### src/rtl/fpany_pkg.sv
// Shared widths and field helpers for the fpany multiplier/partial-sum formats.
// Formats are {sign, expo, mant}; both share bias 2**(MULT_EXPO_W-1)-1.
package fpany_pkg;

  localparam int unsigned MULT_EXPO_W = 3;
  localparam int unsigned MULT_MANT_W = 4;
  localparam int unsigned PSUM_EXPO_W = MULT_EXPO_W + 3;
  localparam int unsigned PSUM_MANT_W = MULT_MANT_W + 1;

  localparam int unsigned FP_MULT_W  = 1 + MULT_EXPO_W + MULT_MANT_W;
  localparam int unsigned FP_PSUM_W  = 1 + PSUM_EXPO_W + PSUM_MANT_W;
  localparam int unsigned ROUND_DROP = PSUM_MANT_W - MULT_MANT_W;

  function automatic logic get_sign(input logic [FP_PSUM_W-1:0] w);
    return w[FP_PSUM_W-1];
  endfunction

  function automatic logic [PSUM_EXPO_W-1:0] get_expo(input logic [FP_PSUM_W-1:0] w);
    return w[FP_PSUM_W-2 -: PSUM_EXPO_W];
  endfunction

  function automatic logic [PSUM_MANT_W-1:0] get_mant(input logic [FP_PSUM_W-1:0] w);
    return w[PSUM_MANT_W-1:0];
  endfunction

endpackage

### src/rtl/fpany_pipe_stage.sv
// Single valid/ready register slice; accepts whenever empty or draining.
module fpany_pipe_stage
  import fpany_pkg::*;
#(
  parameter int unsigned W = FP_MULT_W
) (
  input  logic         clk,
  input  logic         rst,
  input  logic         in_valid,
  output logic         in_ready,
  input  logic [W-1:0] in_data,
  output logic         out_valid,
  input  logic         out_ready,
  output logic [W-1:0] out_data
);

  logic         r_valid;
  logic [W-1:0] r_data;

  assign in_ready  = !r_valid || out_ready;
  assign out_valid = r_valid;
  assign out_data  = r_data;

  always_ff @(posedge clk) begin
    if (rst) begin
      r_valid <= 1'b0;
      r_data  <= '0;
    end else if (in_ready) begin
      r_valid <= in_valid;
      if (in_valid) r_data <= in_data;
    end
  end

endmodule

### src/rtl/fpany_narrow_stream.sv
// Narrows a PSUM-format float to MULT format: round half-up in stage 1,
// range check / saturate / pack in stage 2, plus a saturation event counter.
module fpany_narrow_stream
  import fpany_pkg::*;
#(
  parameter int unsigned EXPO_WIDTH_MULT = MULT_EXPO_W,
  parameter int unsigned MANT_WIDTH_MULT = MULT_MANT_W,
  parameter int unsigned EXPO_WIDTH_PSUM = EXPO_WIDTH_MULT + 3,
  parameter int unsigned MANT_WIDTH_PSUM = MANT_WIDTH_MULT + 1,
  parameter int unsigned CNT_WIDTH       = 16
) (
  input  logic                                       clk,
  input  logic                                       rst,
  input  logic                                       in_valid,
  output logic                                       in_ready,
  input  logic [EXPO_WIDTH_PSUM+MANT_WIDTH_PSUM:0]   in_psum,
  output logic                                       out_valid,
  input  logic                                       out_ready,
  output logic [EXPO_WIDTH_MULT+MANT_WIDTH_MULT:0]   out_fp,
  output logic                                       out_sat,
  input  logic                                       clr_cnt,
  output logic [CNT_WIDTH-1:0]                       sat_cnt
);

  localparam int unsigned EM   = EXPO_WIDTH_MULT;
  localparam int unsigned MM   = MANT_WIDTH_MULT;
  localparam int unsigned EP   = EXPO_WIDTH_PSUM;
  localparam int unsigned MP   = MANT_WIDTH_PSUM;
  localparam int unsigned D    = MP - MM;
  localparam int unsigned PW   = 1 + EP + MP;
  localparam int unsigned FW   = 1 + EM + MM;
  localparam int unsigned S1_W = 1 + (EP + 1) + MM;
  localparam int unsigned S2_W = 1 + FW;
  localparam logic [EP:0] EXPO_MAX = (EP+1)'((1 << EM) - 1);

  logic          w_sign;
  logic [EP-1:0] w_expo;
  logic [MP-1:0] w_mant;
  logic [MM:0]   w_mant_sum;
  logic [EP:0]   w_expo_r;
  logic [S1_W-1:0] w_s1_in, w_s1_q;
  logic          w_s1_valid, w_s1_adv;
  logic          w_s1_sign;
  logic [EP:0]   w_s1_expo;
  logic [MM-1:0] w_s1_mant;
  logic          w_sat;
  logic [S2_W-1:0] w_s2_in, w_s2_q;
  logic [CNT_WIDTH-1:0] r_sat_cnt;

  assign w_sign = in_psum[PW-1];
  assign w_expo = in_psum[PW-2 -: EP];
  assign w_mant = in_psum[MP-1:0];

  // Extra exponent bit keeps the rounding carry visible to the range check.
  assign w_mant_sum = {1'b0, w_mant[MP-1:D]} + {{MM{1'b0}}, w_mant[D-1]};
  assign w_expo_r   = {1'b0, w_expo} + {{EP{1'b0}}, w_mant_sum[MM]};
  assign w_s1_in    = {w_sign, w_expo_r, w_mant_sum[MM-1:0]};

  fpany_pipe_stage #(.W(S1_W)) u_s1 (
    .clk       (clk),
    .rst       (rst),
    .in_valid  (in_valid),
    .in_ready  (in_ready),
    .in_data   (w_s1_in),
    .out_valid (w_s1_valid),
    .out_ready (w_s1_adv),
    .out_data  (w_s1_q)
  );

  assign w_s1_sign = w_s1_q[S1_W-1];
  assign w_s1_expo = w_s1_q[MM +: EP+1];
  assign w_s1_mant = w_s1_q[MM-1:0];
  assign w_sat     = w_s1_expo > EXPO_MAX;

  always_comb begin
    w_s2_in = '0;
    w_s2_in[S2_W-1] = w_sat;
    w_s2_in[FW-1]   = w_s1_sign;
    if (w_sat) w_s2_in[FW-2:0] = '1;
    else       w_s2_in[FW-2:0] = {w_s1_expo[EM-1:0], w_s1_mant};
  end

  fpany_pipe_stage #(.W(S2_W)) u_s2 (
    .clk       (clk),
    .rst       (rst),
    .in_valid  (w_s1_valid),
    .in_ready  (w_s1_adv),
    .in_data   (w_s2_in),
    .out_valid (out_valid),
    .out_ready (out_ready),
    .out_data  (w_s2_q)
  );

  assign out_fp  = w_s2_q[FW-1:0];
  assign out_sat = w_s2_q[S2_W-1];

  always_ff @(posedge clk) begin
    if (rst || clr_cnt)
      r_sat_cnt <= '0;
    else if (out_valid && out_ready && out_sat && (r_sat_cnt != '1))
      r_sat_cnt <= r_sat_cnt + 1'b1;
  end

  assign sat_cnt = r_sat_cnt;

endmodule

### config.mk
export PLATFORM = ihp-sg13g2
export DESIGN_NAME = fpany_narrow_stream
export DESIGN_NICKNAME = d
export VERILOG_FILES = /design/src/rtl/fpany_pkg.sv /design/src/rtl/fpany_pipe_stage.sv /design/src/rtl/fpany_narrow_stream.sv
export SDC_FILE = /design/constraint.sdc
export NUM_CORES = 1
export LEC_CHECK = 0
export ABC_AREA = 1
export BUFFER_PORTS_ARGS = -buffer_cell sg13g2_buf_2
export CAP_MARGIN = 20
export CELL_PAD_IN_SITES_DETAIL_PLACEMENT = 1
export CELL_PAD_IN_SITES_GLOBAL_PLACEMENT = 1
export CORE_UTILIZATION = 39
export DETAILED_ROUTE_END_ITERATION = 10
export GPL_TIMING_DRIVEN = 0
export HOLD_SLACK_MARGIN = 0.02
export MAX_ROUTING_LAYER = Metal4
export PLACE_DENSITY = 0.89
export SYNTH_ARGS = -nofsm -noshare
export SYNTH_HDL_FRONTEND = slang
export SYNTH_SLANG_ARGS = --single-unit
### constraint.sdc
create_clock -name clk -period 1.4 [get_ports clk]
set_input_delay 0.28 -clock clk [delete_from_list [all_inputs] [get_ports clk]]
set_output_delay 0.28 -clock clk [all_outputs]
set_load 0.05 [all_outputs]
==> results of run 1 <==
## power by group
group          switching [µW]  internal, µW  total [µW]
Clock                     276           286         562
Combinational             120          58.9         179
Sequential               15.7          1560        1570
Total                     412          1900        2310
## worst max-delay path by stage
stage / slack (ns) / endpoint / startpoint
final: -0.19 / sat_cnt[7] / sat_cnt[3]
after global routing: -0.29 / sat_cnt[10] / sat_cnt[3]
after CTS: -0.21 / sat_cnt[11] / sat_cnt[0]
after detailed placement: -0.44 / sat_cnt[1] / sat_cnt[0]
after global placement: -0.18 / sat_cnt[5] / sat_cnt[0]
after floorplan: -0.13 / sat_cnt[5] / sat_cnt[1]
## kinds of logic after synthesis
family,after synthesis,share of synthesized area (%)
AO/OA/AOI/OAI,57,14.4
XOR/XNOR,13,5.19
buffers and inverters,33,7.58
flip-flops,39,52.5
other,1,0.200
AND/OR/NAND/NOR,89,20.1
## layout make-up
cell class                      count  area [µm²]  share of cell area [%]
Buffer                              9         143                    2.95
Clock buffer                       15         174                    3.58
Clock inverter                      1        5.44                   0.112
Inverter                           24         132                    2.72
Multi-Input combinational cell    159        1520                    31.2
Sequential cell                    39        1920                    39.4
Tie cell                           39         283                    5.82
Timing Repair Buffer               77         691                    14.2
## layer usage
layer   track usage, %  part of all wire (%)
Metal2            18.7                    57
Metal3            9.49                    40
Metal4          0.0820                   3.6
Metal5               -                     0
## flip-flops by register name, summed over array words and instances (netlist names)
register and cells:
u_s2.out_data 9, u_s1.out_data 12, u_s1.out_valid 1, u_s2.out_valid 1, sat_cnt 16
## layout by cell type, fill, tap and decap left out, types with 15 or more instances in the layout
| cell type | instances |
|---|---|
| nand2_1 | 32 |
| buf_2 | 43 |
| nor2_1 | 15 |
| o21ai_1 | 20 |
| a21oi_1 | 33 |
| buf_1 | 43 |
| inv_1 | 24 |
| tiehi | 39 |
| dfrbpq_1 | 35 |
## per-stage QoR
stage	hold slack (ns)	utilization, %	cell area [µm²]	setup TNS (ns)
after global placement	0.281	47.5	4310	-2.41
after detailed placement	0.293	48.2	4380	-5.30
after floorplan	0.268	-	3920	-1.27
after global routing	0.181	53.6	4860	-3.98
final	0.200	53.6	4860	-2.24
after CTS	0.190	52.9	4800	-2.69
## repair_timing
item / in CTS / in global routing
pin swaps: 10 / 14
setup buffers: 25 / 6
endpoints found under the setup margin: 17 / 18
gates cloned: 0 / 0
gates resized for setup: 11 / 11
==> out/summary.txt, run 1 <==
Detail Route Metal4 WL -> 307 µm
Count of final hold-check violations -> 0
Hold crit path type -> in2reg
Gr ovfl total -> 0
Worst Setup Slack, final -> -0.191 ns
Final setup violation count -> 16
Synth cell count leaders -> dfrbpq_1, nand2_1, a21oi_1
Non-filler cells in the finished layout -> 363
Fill count -> 650
CTS clk-pin slew, worst paths -> 0.05 ns
DRC viols -> 0
FF+latch count, synth -> 39
Drt via density -> 5.22
Area leader, netlist -> dfrbpq_1
DR iter-0 viols -> 84
Min Tclk post-route -> 1.59 ns
Crit path DAT -> 1.70 ns
Global-route wire length before repair -> 12.9 mm
Top_reg_cell synth -> dfrbpq_1
Critical path's slowest cell -> dfrbpq_2
Critical path class -> reg2reg
Cell Area, Synth -> 3640 µm²
Number of diodes -> 0
Final period util -> 114%
CP Depth -> 13
Clock Skews -> 0.00944 ns
Slowest Stage Delay on Critical Path -> 0.20 ns
Drt pass-1 iters -> 4
Max-fanout violation count -> 0
Worst slack at placement -> -0.439 ns
Overall Global Routing Usage -> 9.42%
Hold path startpoint -> rst
Area Growth Syn to Fin -> 33.7%
Ys Warns -> 1
Max_slew headroom -> 89.8%
Total number of vias -> 1,894
CTS tree -> built
Post-synth top area share -> 52.5%
Initial antenna violation count -> 0
Initial Util -> 40.1%
Most used cell, CP -> nor3_2
Hold Crit Depth -> 2
Failing checks -> negative setup slack
Die W -> 132 µm
Share of layout cells above drive strength 1 -> 23.7%
Metal3 WL -> 3.38 mm
Die H -> 132 µm
Total Routed Length -> 8.54 mm
Metal2 WL -> 4.85 mm
Worst r2r src -> sat_cnt[3]
Reg2reg end -> sat_cnt[7]
Max FO, Critical Path -> 6
CP Buf/Inv Count -> 4
Final Power -> 2310 µW
Maxcap violations -> 0
DR WL/cell -> 23.5 µm
CP cell instances -> inv_1 > nor3_2 > nand4_1 > nor3_2 > nand3_1 > nor3_2 > nand3_1 > buf_4 > buf_8 > buf_1 > nand2_2 > nand2_2 > a21oi_2
Inst Count DP -> 322
PD cells -> 476 nW/µm²
RSZ-0062 raised after global routing -> true
VDD IR max -> 0.00499 V
Vias in the first global route -> 2,047
Status -> complete, but fails checks
I/O pin cnt -> 44
DP Wirelength -> 5.92 mm
Cts bufs inserted -> 9
Static Leakage -> 0.247 µW
H-tree lvl count -> 3
Cts hold-fix bufs -> 0
Nets -> 375
Synth top area cells -> dfrbpq_1, a21oi_1, nand2_1, o21ai_1, xnor2_1
Seq/Total Area, Yosys -> 52.5%
I/O Buffers -> 43
Hold Crit Endpoint -> u_s1.out_valid
Fmax -> 0.629 GHz
Synth cell types -> 24
Final Wtd Congestion -> 0.612
Post-route ant nets -> 0
CTS Buffer Depth -> 2
Worst-Skew Late Latency -> 0.23 ns
Slew @ Worst Pin -> 0.257 ns
Critical Path End Type -> flop
Cell Rows -> 25
Worst path top cell family by delay -> simple AND/OR/NAND/NOR gates
Data required, critical path -> 1.51 ns
Pin count of the biggest net entering global routing -> 9
Flop2flop setup slack -> -0.19 ns
Average size of a mapped cell -> 15.7 µm²
Clock sink count -> 39
Tap cell count -> 0
Core ar. -> 9070 µm²
Root Buffer Master -> buf_4
Die area -> 17,300 µm²
Max-slew violations -> 0
Synthesized instance count -> 232
Reg2reg path depth -> 13
CP Launch Type -> flop
Power figures use the tool's default switching activity.
==> run 2, diff against run 1 <==
--- a/constraint.sdc
+++ b/constraint.sdc
@@ -3,2 +3,2 @@
 set_output_delay 0.28 -clock clk [all_outputs]
-set_load 0.05 [all_outputs]
+set_load 0.1 [all_outputs]
==> out/summary.txt, run 2 (synthesis results as in run 1) <==
Core ar. -> 9070 µm² (unchanged)
Final setup violation count -> 16 (unchanged)
VDD IR max -> 0.00335 V (-33%)
Data required, critical path -> 1.51 ns (about the same)
Worst path top cell family by delay -> simple AND/OR/NAND/NOR gates
Critical Path End Type -> flop
Failing checks -> negative setup slack
Fmax -> 0.603 GHz (-4.0%)
Setup TNS -> -3.23 ns (-0.985 ns)
Top Usage Layer GRT -> Metal2
Overall Global Routing Usage -> 9.71% (+0.29 points)
Cell Area, Placed -> 4390 µm² (+0.25%)
DR WL/cell -> 23.8 µm (+1.1%)
Fill count -> 645 (-0.77%)
Final period util -> 118% (+4.8 points)
Static Leakage -> 0.243 µW (-1.6%)
Hold crit path type -> in2reg
Nets -> 376 (+0.27%)
Initial antenna violation count -> 0 (unchanged)
Flop2flop setup slack -> -0.26 ns (-0.07 ns)
H-tree lvl count -> 3 (unchanged)
Worst Setup Slack, final -> -0.258 ns (-0.0667 ns)
CP Launch Type -> flop
Drt via density -> 5.30 (+1.5%)
Number of diodes -> 0 (unchanged)
CP cell instances -> nand2_2 > nor3_2 > nand4_1 > nor3_2 > nand3_1 > nor3_2 > nand3_1 > buf_8 > buf_1 > nand2_2 > nand2_2 > a21oi_2
Inst Count DP -> 322 (unchanged)
Die W -> 132 µm (unchanged)
Max-slew violations -> 0 (unchanged)
I/O pin cnt -> 44 (unchanged)
DR iter-0 viols -> 127 (+51%)
Maxcap violations -> 0 (unchanged)
Critical path class -> reg2reg
Min Tclk post-route -> 1.66 ns (+0.0667 ns)
Cts bufs inserted -> 9 (unchanged)
DRC viols -> 0 (unchanged)
CTS Buffer Depth -> 2 (unchanged)
Initial Util -> 40.1% (unchanged)
Worst-Skew Late Latency -> 0.23 ns (about the same)
CTS tree -> built
Total Routed Length -> 8.66 mm (+1.4%)
Area Growth Syn to Fin -> 35.5%
RSZ-0062 raised after global routing -> true
Die area -> 17,300 µm² (unchanged)
Slew @ Worst Pin -> 0.293 ns (+0.0365 ns)
Total number of vias -> 1,928 (+1.8%)
Vias in the first global route -> 2,023 (-1.2%)
Most common cell after layout, fill and taps aside -> buf_2
Share of layout cells above drive strength 1 -> 27.2% (+3.5 points)
Cts hold-fix bufs -> 0 (unchanged)
Cell Rows -> 25 (unchanged)
Worst slack at placement -> -0.460 ns (-0.0206 ns)
Slowest Stage Delay on Critical Path -> 0.20 ns (about the same)
Count of final hold-check violations -> 0 (unchanged)
DP Wirelength -> 6.14 mm (+3.8%)
Max_slew headroom -> 88.3% (-1.5 points)
CTS clk-pin slew, worst paths -> 0.05 ns (about the same)
Final Power -> 2350 µW (+1.4%)
Tap cell count -> 0 (unchanged)
Die H -> 132 µm (unchanged)
Max FO, Critical Path -> 7 (+1)
Gr ovfl total -> 0 (unchanged)
Pin count of the biggest net entering global routing -> 9 (unchanged)
Max-fanout violation count -> 0 (unchanged)
Metal4 Use GR -> 0.0547% (-0.027 points)
Post-route ant nets -> 0 (unchanged)
Global-route wire length before repair -> 13.2 mm (+2.2%)
Clock sink count -> 39 (unchanged)
Commonest cells after routing, fill and taps aside -> buf_2, buf_1, tiehi
Metal2 Track Usage GR -> 19.7% (+1.0 points)
Final Instance Area -> 4930 µm² (+1.3%)
I/O Buffers -> 43 (unchanged)
PD cells -> 476 nW/µm² (about the same)
Max reg flops -> 16 (unchanged)
Drt pass-1 iters -> 4 (unchanged)
Final Wtd Congestion -> 0.645 (+5.3%)
Crit path DAT -> 1.76 ns (+0.06 ns)
Critical path's slowest cell -> dfrbpq_2
Clock Skews -> 0.00630 ns (-0.00314 ns)
GR Metal3 Demand/Resource -> 9.47% (-0.020 points)
CP Buf/Inv Count -> 2 (-2)
Status -> complete, but fails checks
Root Buffer Master -> buf_4
Non-filler cells in the finished layout -> 364 (+0.28%)
## run 2: cell count changes in the layout (fill, tap and decap cells not counted), moves of 2 or more
| cell | delta |
|---|---|
| nand2_1 | -6 |
| a21oi_1 | -2 |
| nand2_2 | +6 |
| dfrbpq_1 | -2 |
| a21oi_2 | +2 |
| dfrbpq_2 | +2 |
## run 2: worst reg2reg max path, stage delays in order (launching register included)
cell      delay [ns]
dfrbpq_2        0.20
nand2_2         0.08
nor3_2          0.10
nand4_1         0.16
nor3_2          0.13
nand3_1         0.15
nor3_2          0.13
nand3_1         0.14
buf_8           0.12
buf_1           0.08
nand2_2         0.10
nand2_2         0.08
a21oi_2         0.07
## run 2: cell type report
cell class	instances	area, µm²	share of cell area (%)
Sequential cell	39	1920	39.0
Timing Repair Buffer	78	700	14.2
Inverter	24	132	2.69
Clock buffer	15	174	3.53
Multi-Input combinational cell	159	1560	31.6
Clock inverter	1	5.44	0.110
Tie cell	39	283	5.74
Buffer	9	152	3.09
## run 2: report_power, final
part / switching, µW / internal, µW
combinational: 157 / 59.0
sequential: 17.1 / 1560
clock: 270 / 286
total: 443 / 1900
## run 2: final timing paths
check | startpoint | to | cells after the start
worst max-delay path | sat_cnt[1] | sat_cnt[10] | 12
worst min-delay path | rst | u_s1.out_valid | 2
worst min register to register | u_s1.out_data[11] | u_s2.out_data[7] | 2
worst max register to register | sat_cnt[1] | sat_cnt[10] | 12
## run 2: per-layer routing
metal	up-vias	routed length, µm
Metal1	1004	-
Metal2	883	4980
Metal3	41	3450
Metal4	0	227
Metal5	-	0
## run 2: timing repair
item,4_1_cts,5_1_grt
setup buffers,20,10
setup endpoints to repair,17,18
gates resized for setup,13,22
pin swaps,14,18
## run 2: per-stage QoR
| step | hold WS (ns) | utilization, % |
|---|---|---|
| after floorplan | 0.268 | - |
| after global placement | 0.283 | 47.6 |
| after detailed placement | 0.290 | 48.4 |
| after CTS | 0.189 | 52.7 |
| after global routing | 0.168 | 54.3 |
| final | 0.195 | 54.3 |
==> run 3, diff against run 2 <==
CORE_MARGIN = 25   (was unset)
SETUP_SLACK_MARGIN = 0.3   (was unset)
==> out/summary.txt, run 3 (synthesis results as in run 1) <==
Min Tclk post-route -> 1.62 ns (-0.0389 ns)
DR iter-0 viols -> 120 (-5.5%)
Clock sink count -> 39 (unchanged)
Fill count -> 604 (-6.4%)
DRC viols -> 0 (unchanged)
Worst slack at placement -> -0.433 ns (+0.0267 ns)
Critical path class -> reg2reg
CTS Buffer Depth -> 2 (unchanged)
Max-fanout violation count -> 0 (unchanged)
Count of final hold-check violations -> 0 (unchanged)
Fmax -> 0.618 GHz (+2.4%)
Commonest cells after routing, fill and taps aside -> buf_1, buf_2, tiehi
Data required, critical path -> 1.51 ns (about the same)
VDD IR max -> 0.00325 V (-3.2%)
Final setup violation count -> 16 (unchanged)
Max_slew headroom -> 90.6% (+2.3 points)
Max FO, Critical Path -> 7 (unchanged)
CTS clk-pin slew, worst paths -> 0.05 ns (about the same)
Die H -> 147 µm (+11%)
Gr ovfl total -> 0 (unchanged)
DP Wirelength -> 6.20 mm (+0.89%)
Tap cell count -> 0 (unchanged)
I/O pin cnt -> 44 (unchanged)
Clock Skews -> 0.00703 ns (+0.000735 ns)
CTS tree -> built
Static Leakage -> 0.228 µW (-6.1%)
Crit path DAT -> 1.73 ns (-0.03 ns)
Number of diodes -> 0 (unchanged)
Max-slew violations -> 0 (unchanged)
Share of layout cells above drive strength 1 -> 32.5% (+5.3 points)
Max reg flops -> 16 (unchanged)
PD cells -> 444 nW/µm² (-6.8%)
Total number of vias -> 1,947 (+0.99%)
Maxcap violations -> 0 (unchanged)
Drt via density -> 5.14 (-3.0%)
H-tree lvl count -> 3 (unchanged)
Most common cell after layout, fill and taps aside -> buf_1
Pin count of the biggest net entering global routing -> 9 (unchanged)
DR WL/cell -> 24.4 µm (+2.4%)
CP Launch Type -> flop
Metal3 WL -> 3.60 mm (+4.4%)
Initial Util -> 40.1% (unchanged)
Drt pass-1 iters -> 4 (unchanged)
Vias in the first global route -> 1,980 (-2.1%)
Final Power -> 2390 µW (+1.8%)
Final Wtd Congestion -> 0.617 (-4.3%)
Initial antenna violation count -> 0 (unchanged)
Total Routed Length -> 9.24 mm (+6.6%)
Die W -> 147 µm (+11%)
Die area -> 21,500 µm² (+24%)
Worst Setup Slack, final -> -0.219 ns (+0.0389 ns)
RSZ-0062 raised after global routing -> true
Slew @ Worst Pin -> 0.237 ns (-0.0565 ns)
Detail Route Metal4 WL -> 99 µm (-56%)
Metal2 WL -> 5.53 mm (+11%)
Overall Global Routing Usage -> 7.69% (-2.0 points)
Status -> complete, but fails checks
Post-route ant nets -> 0 (unchanged)
Cell Rows -> 25 (unchanged)
Final period util -> 116% (-2.8 points)
Worst-Skew Late Latency -> 0.23 ns (about the same)
Root Buffer Master -> buf_4
I/O Buffers -> 43 (unchanged)
Global-route wire length before repair -> 13.0 mm (-1.4%)
Cts bufs inserted -> 9 (unchanged)
Hold crit path type -> in2reg
Final core utilization -> 59.3% (+5.0 points)
Nets -> 393 (+4.5%)
Critical Path End Type -> flop
Failing checks -> negative setup slack
Core ar. -> 9070 µm² (unchanged)
Area Growth Syn to Fin -> 48.0%
## run 3: changes by cell type in the layout (fill, tap and decap cells not counted), moves of 4 or more
cell,previous run,this run
a21oi_1,31,26
a21oi_2,6,11
buf_16,2,7
buf_4,9,14
buf_8,4,9
buf_1,43,47
buf_2,44,40
## run 3: timing repair
item                                    4_1_cts  5_1_grt
hold buffers                                  0        0
setup buffers                                19       24
pin swaps                                    18       27
endpoints found under the setup margin       26       29
gates resized for setup                      25       46
## run 3: layout make-up
type / count / area, µm² / share of cell area, %
Buffer: 9 / 183 / 3.40
Sequential cell: 39 / 1920 / 35.7
Timing Repair Buffer: 95 / 1090 / 20.3
Tie cell: 39 / 283 / 5.26
Clock inverter: 1 / 5.44 / 0.101
Multi-Input combinational cell: 159 / 1590 / 29.6
Clock buffer: 13 / 160 / 2.97
Inverter: 24 / 140 / 2.60
## run 3: final timing paths
check	startpoint	to	slack, ns	depth (start not counted)
min	rst	u_s1.out_valid	0.20	2
max reg2reg	sat_cnt[0]	sat_cnt[12]	-0.22	12
max	sat_cnt[0]	sat_cnt[12]	-0.22	12
min reg2reg	u_s1.out_data[11]	u_s2.out_data[7]	0.30	2
## run 3: critical path: stages (launching register included)
cell and delay (ns):
dfrbpq_2 0.20, nand2_2 0.07, nor3_2 0.11, nand4_1 0.19, nor3_2 0.13, nand3_1 0.14
nor3_2 0.12, nand3_1 0.11, buf_4 0.11, buf_8 0.08, nand2_2 0.10, nand2_2 0.08
a21oi_2 0.06
## run 3: metal layers
metal   vias up  global-route usage, %  share of wire [%]
Metal5        -                      -                  0
Metal3       19                   7.84                 39
Metal2      883                   15.1                 60
Metal4        0                  0.107                1.1
Metal1     1045                      -                  -
## run 3: through the flow
step | TNS (ns) | hold slack, ns | instances | area, µm²
detailed placement | -4.60 | 0.291 | 322 | 4420
global route | -5.02 | 0.183 | 379 | 5380
finish | -3.01 | 0.199 | 379 | 5380
CTS | -2.49 | 0.184 | 355 | 4850
global placement | -2.26 | 0.291 | 313 | 4360
floorplan | -3.11 | 0.268 | 270 | 3970
## run 3: report_power, final
group | switching (µW) | internal [µW] | total [µW]
sequential | 16.3 | 1560 | 1570
combinational | 172 | 104 | 275
clock | 269 | 270 | 539
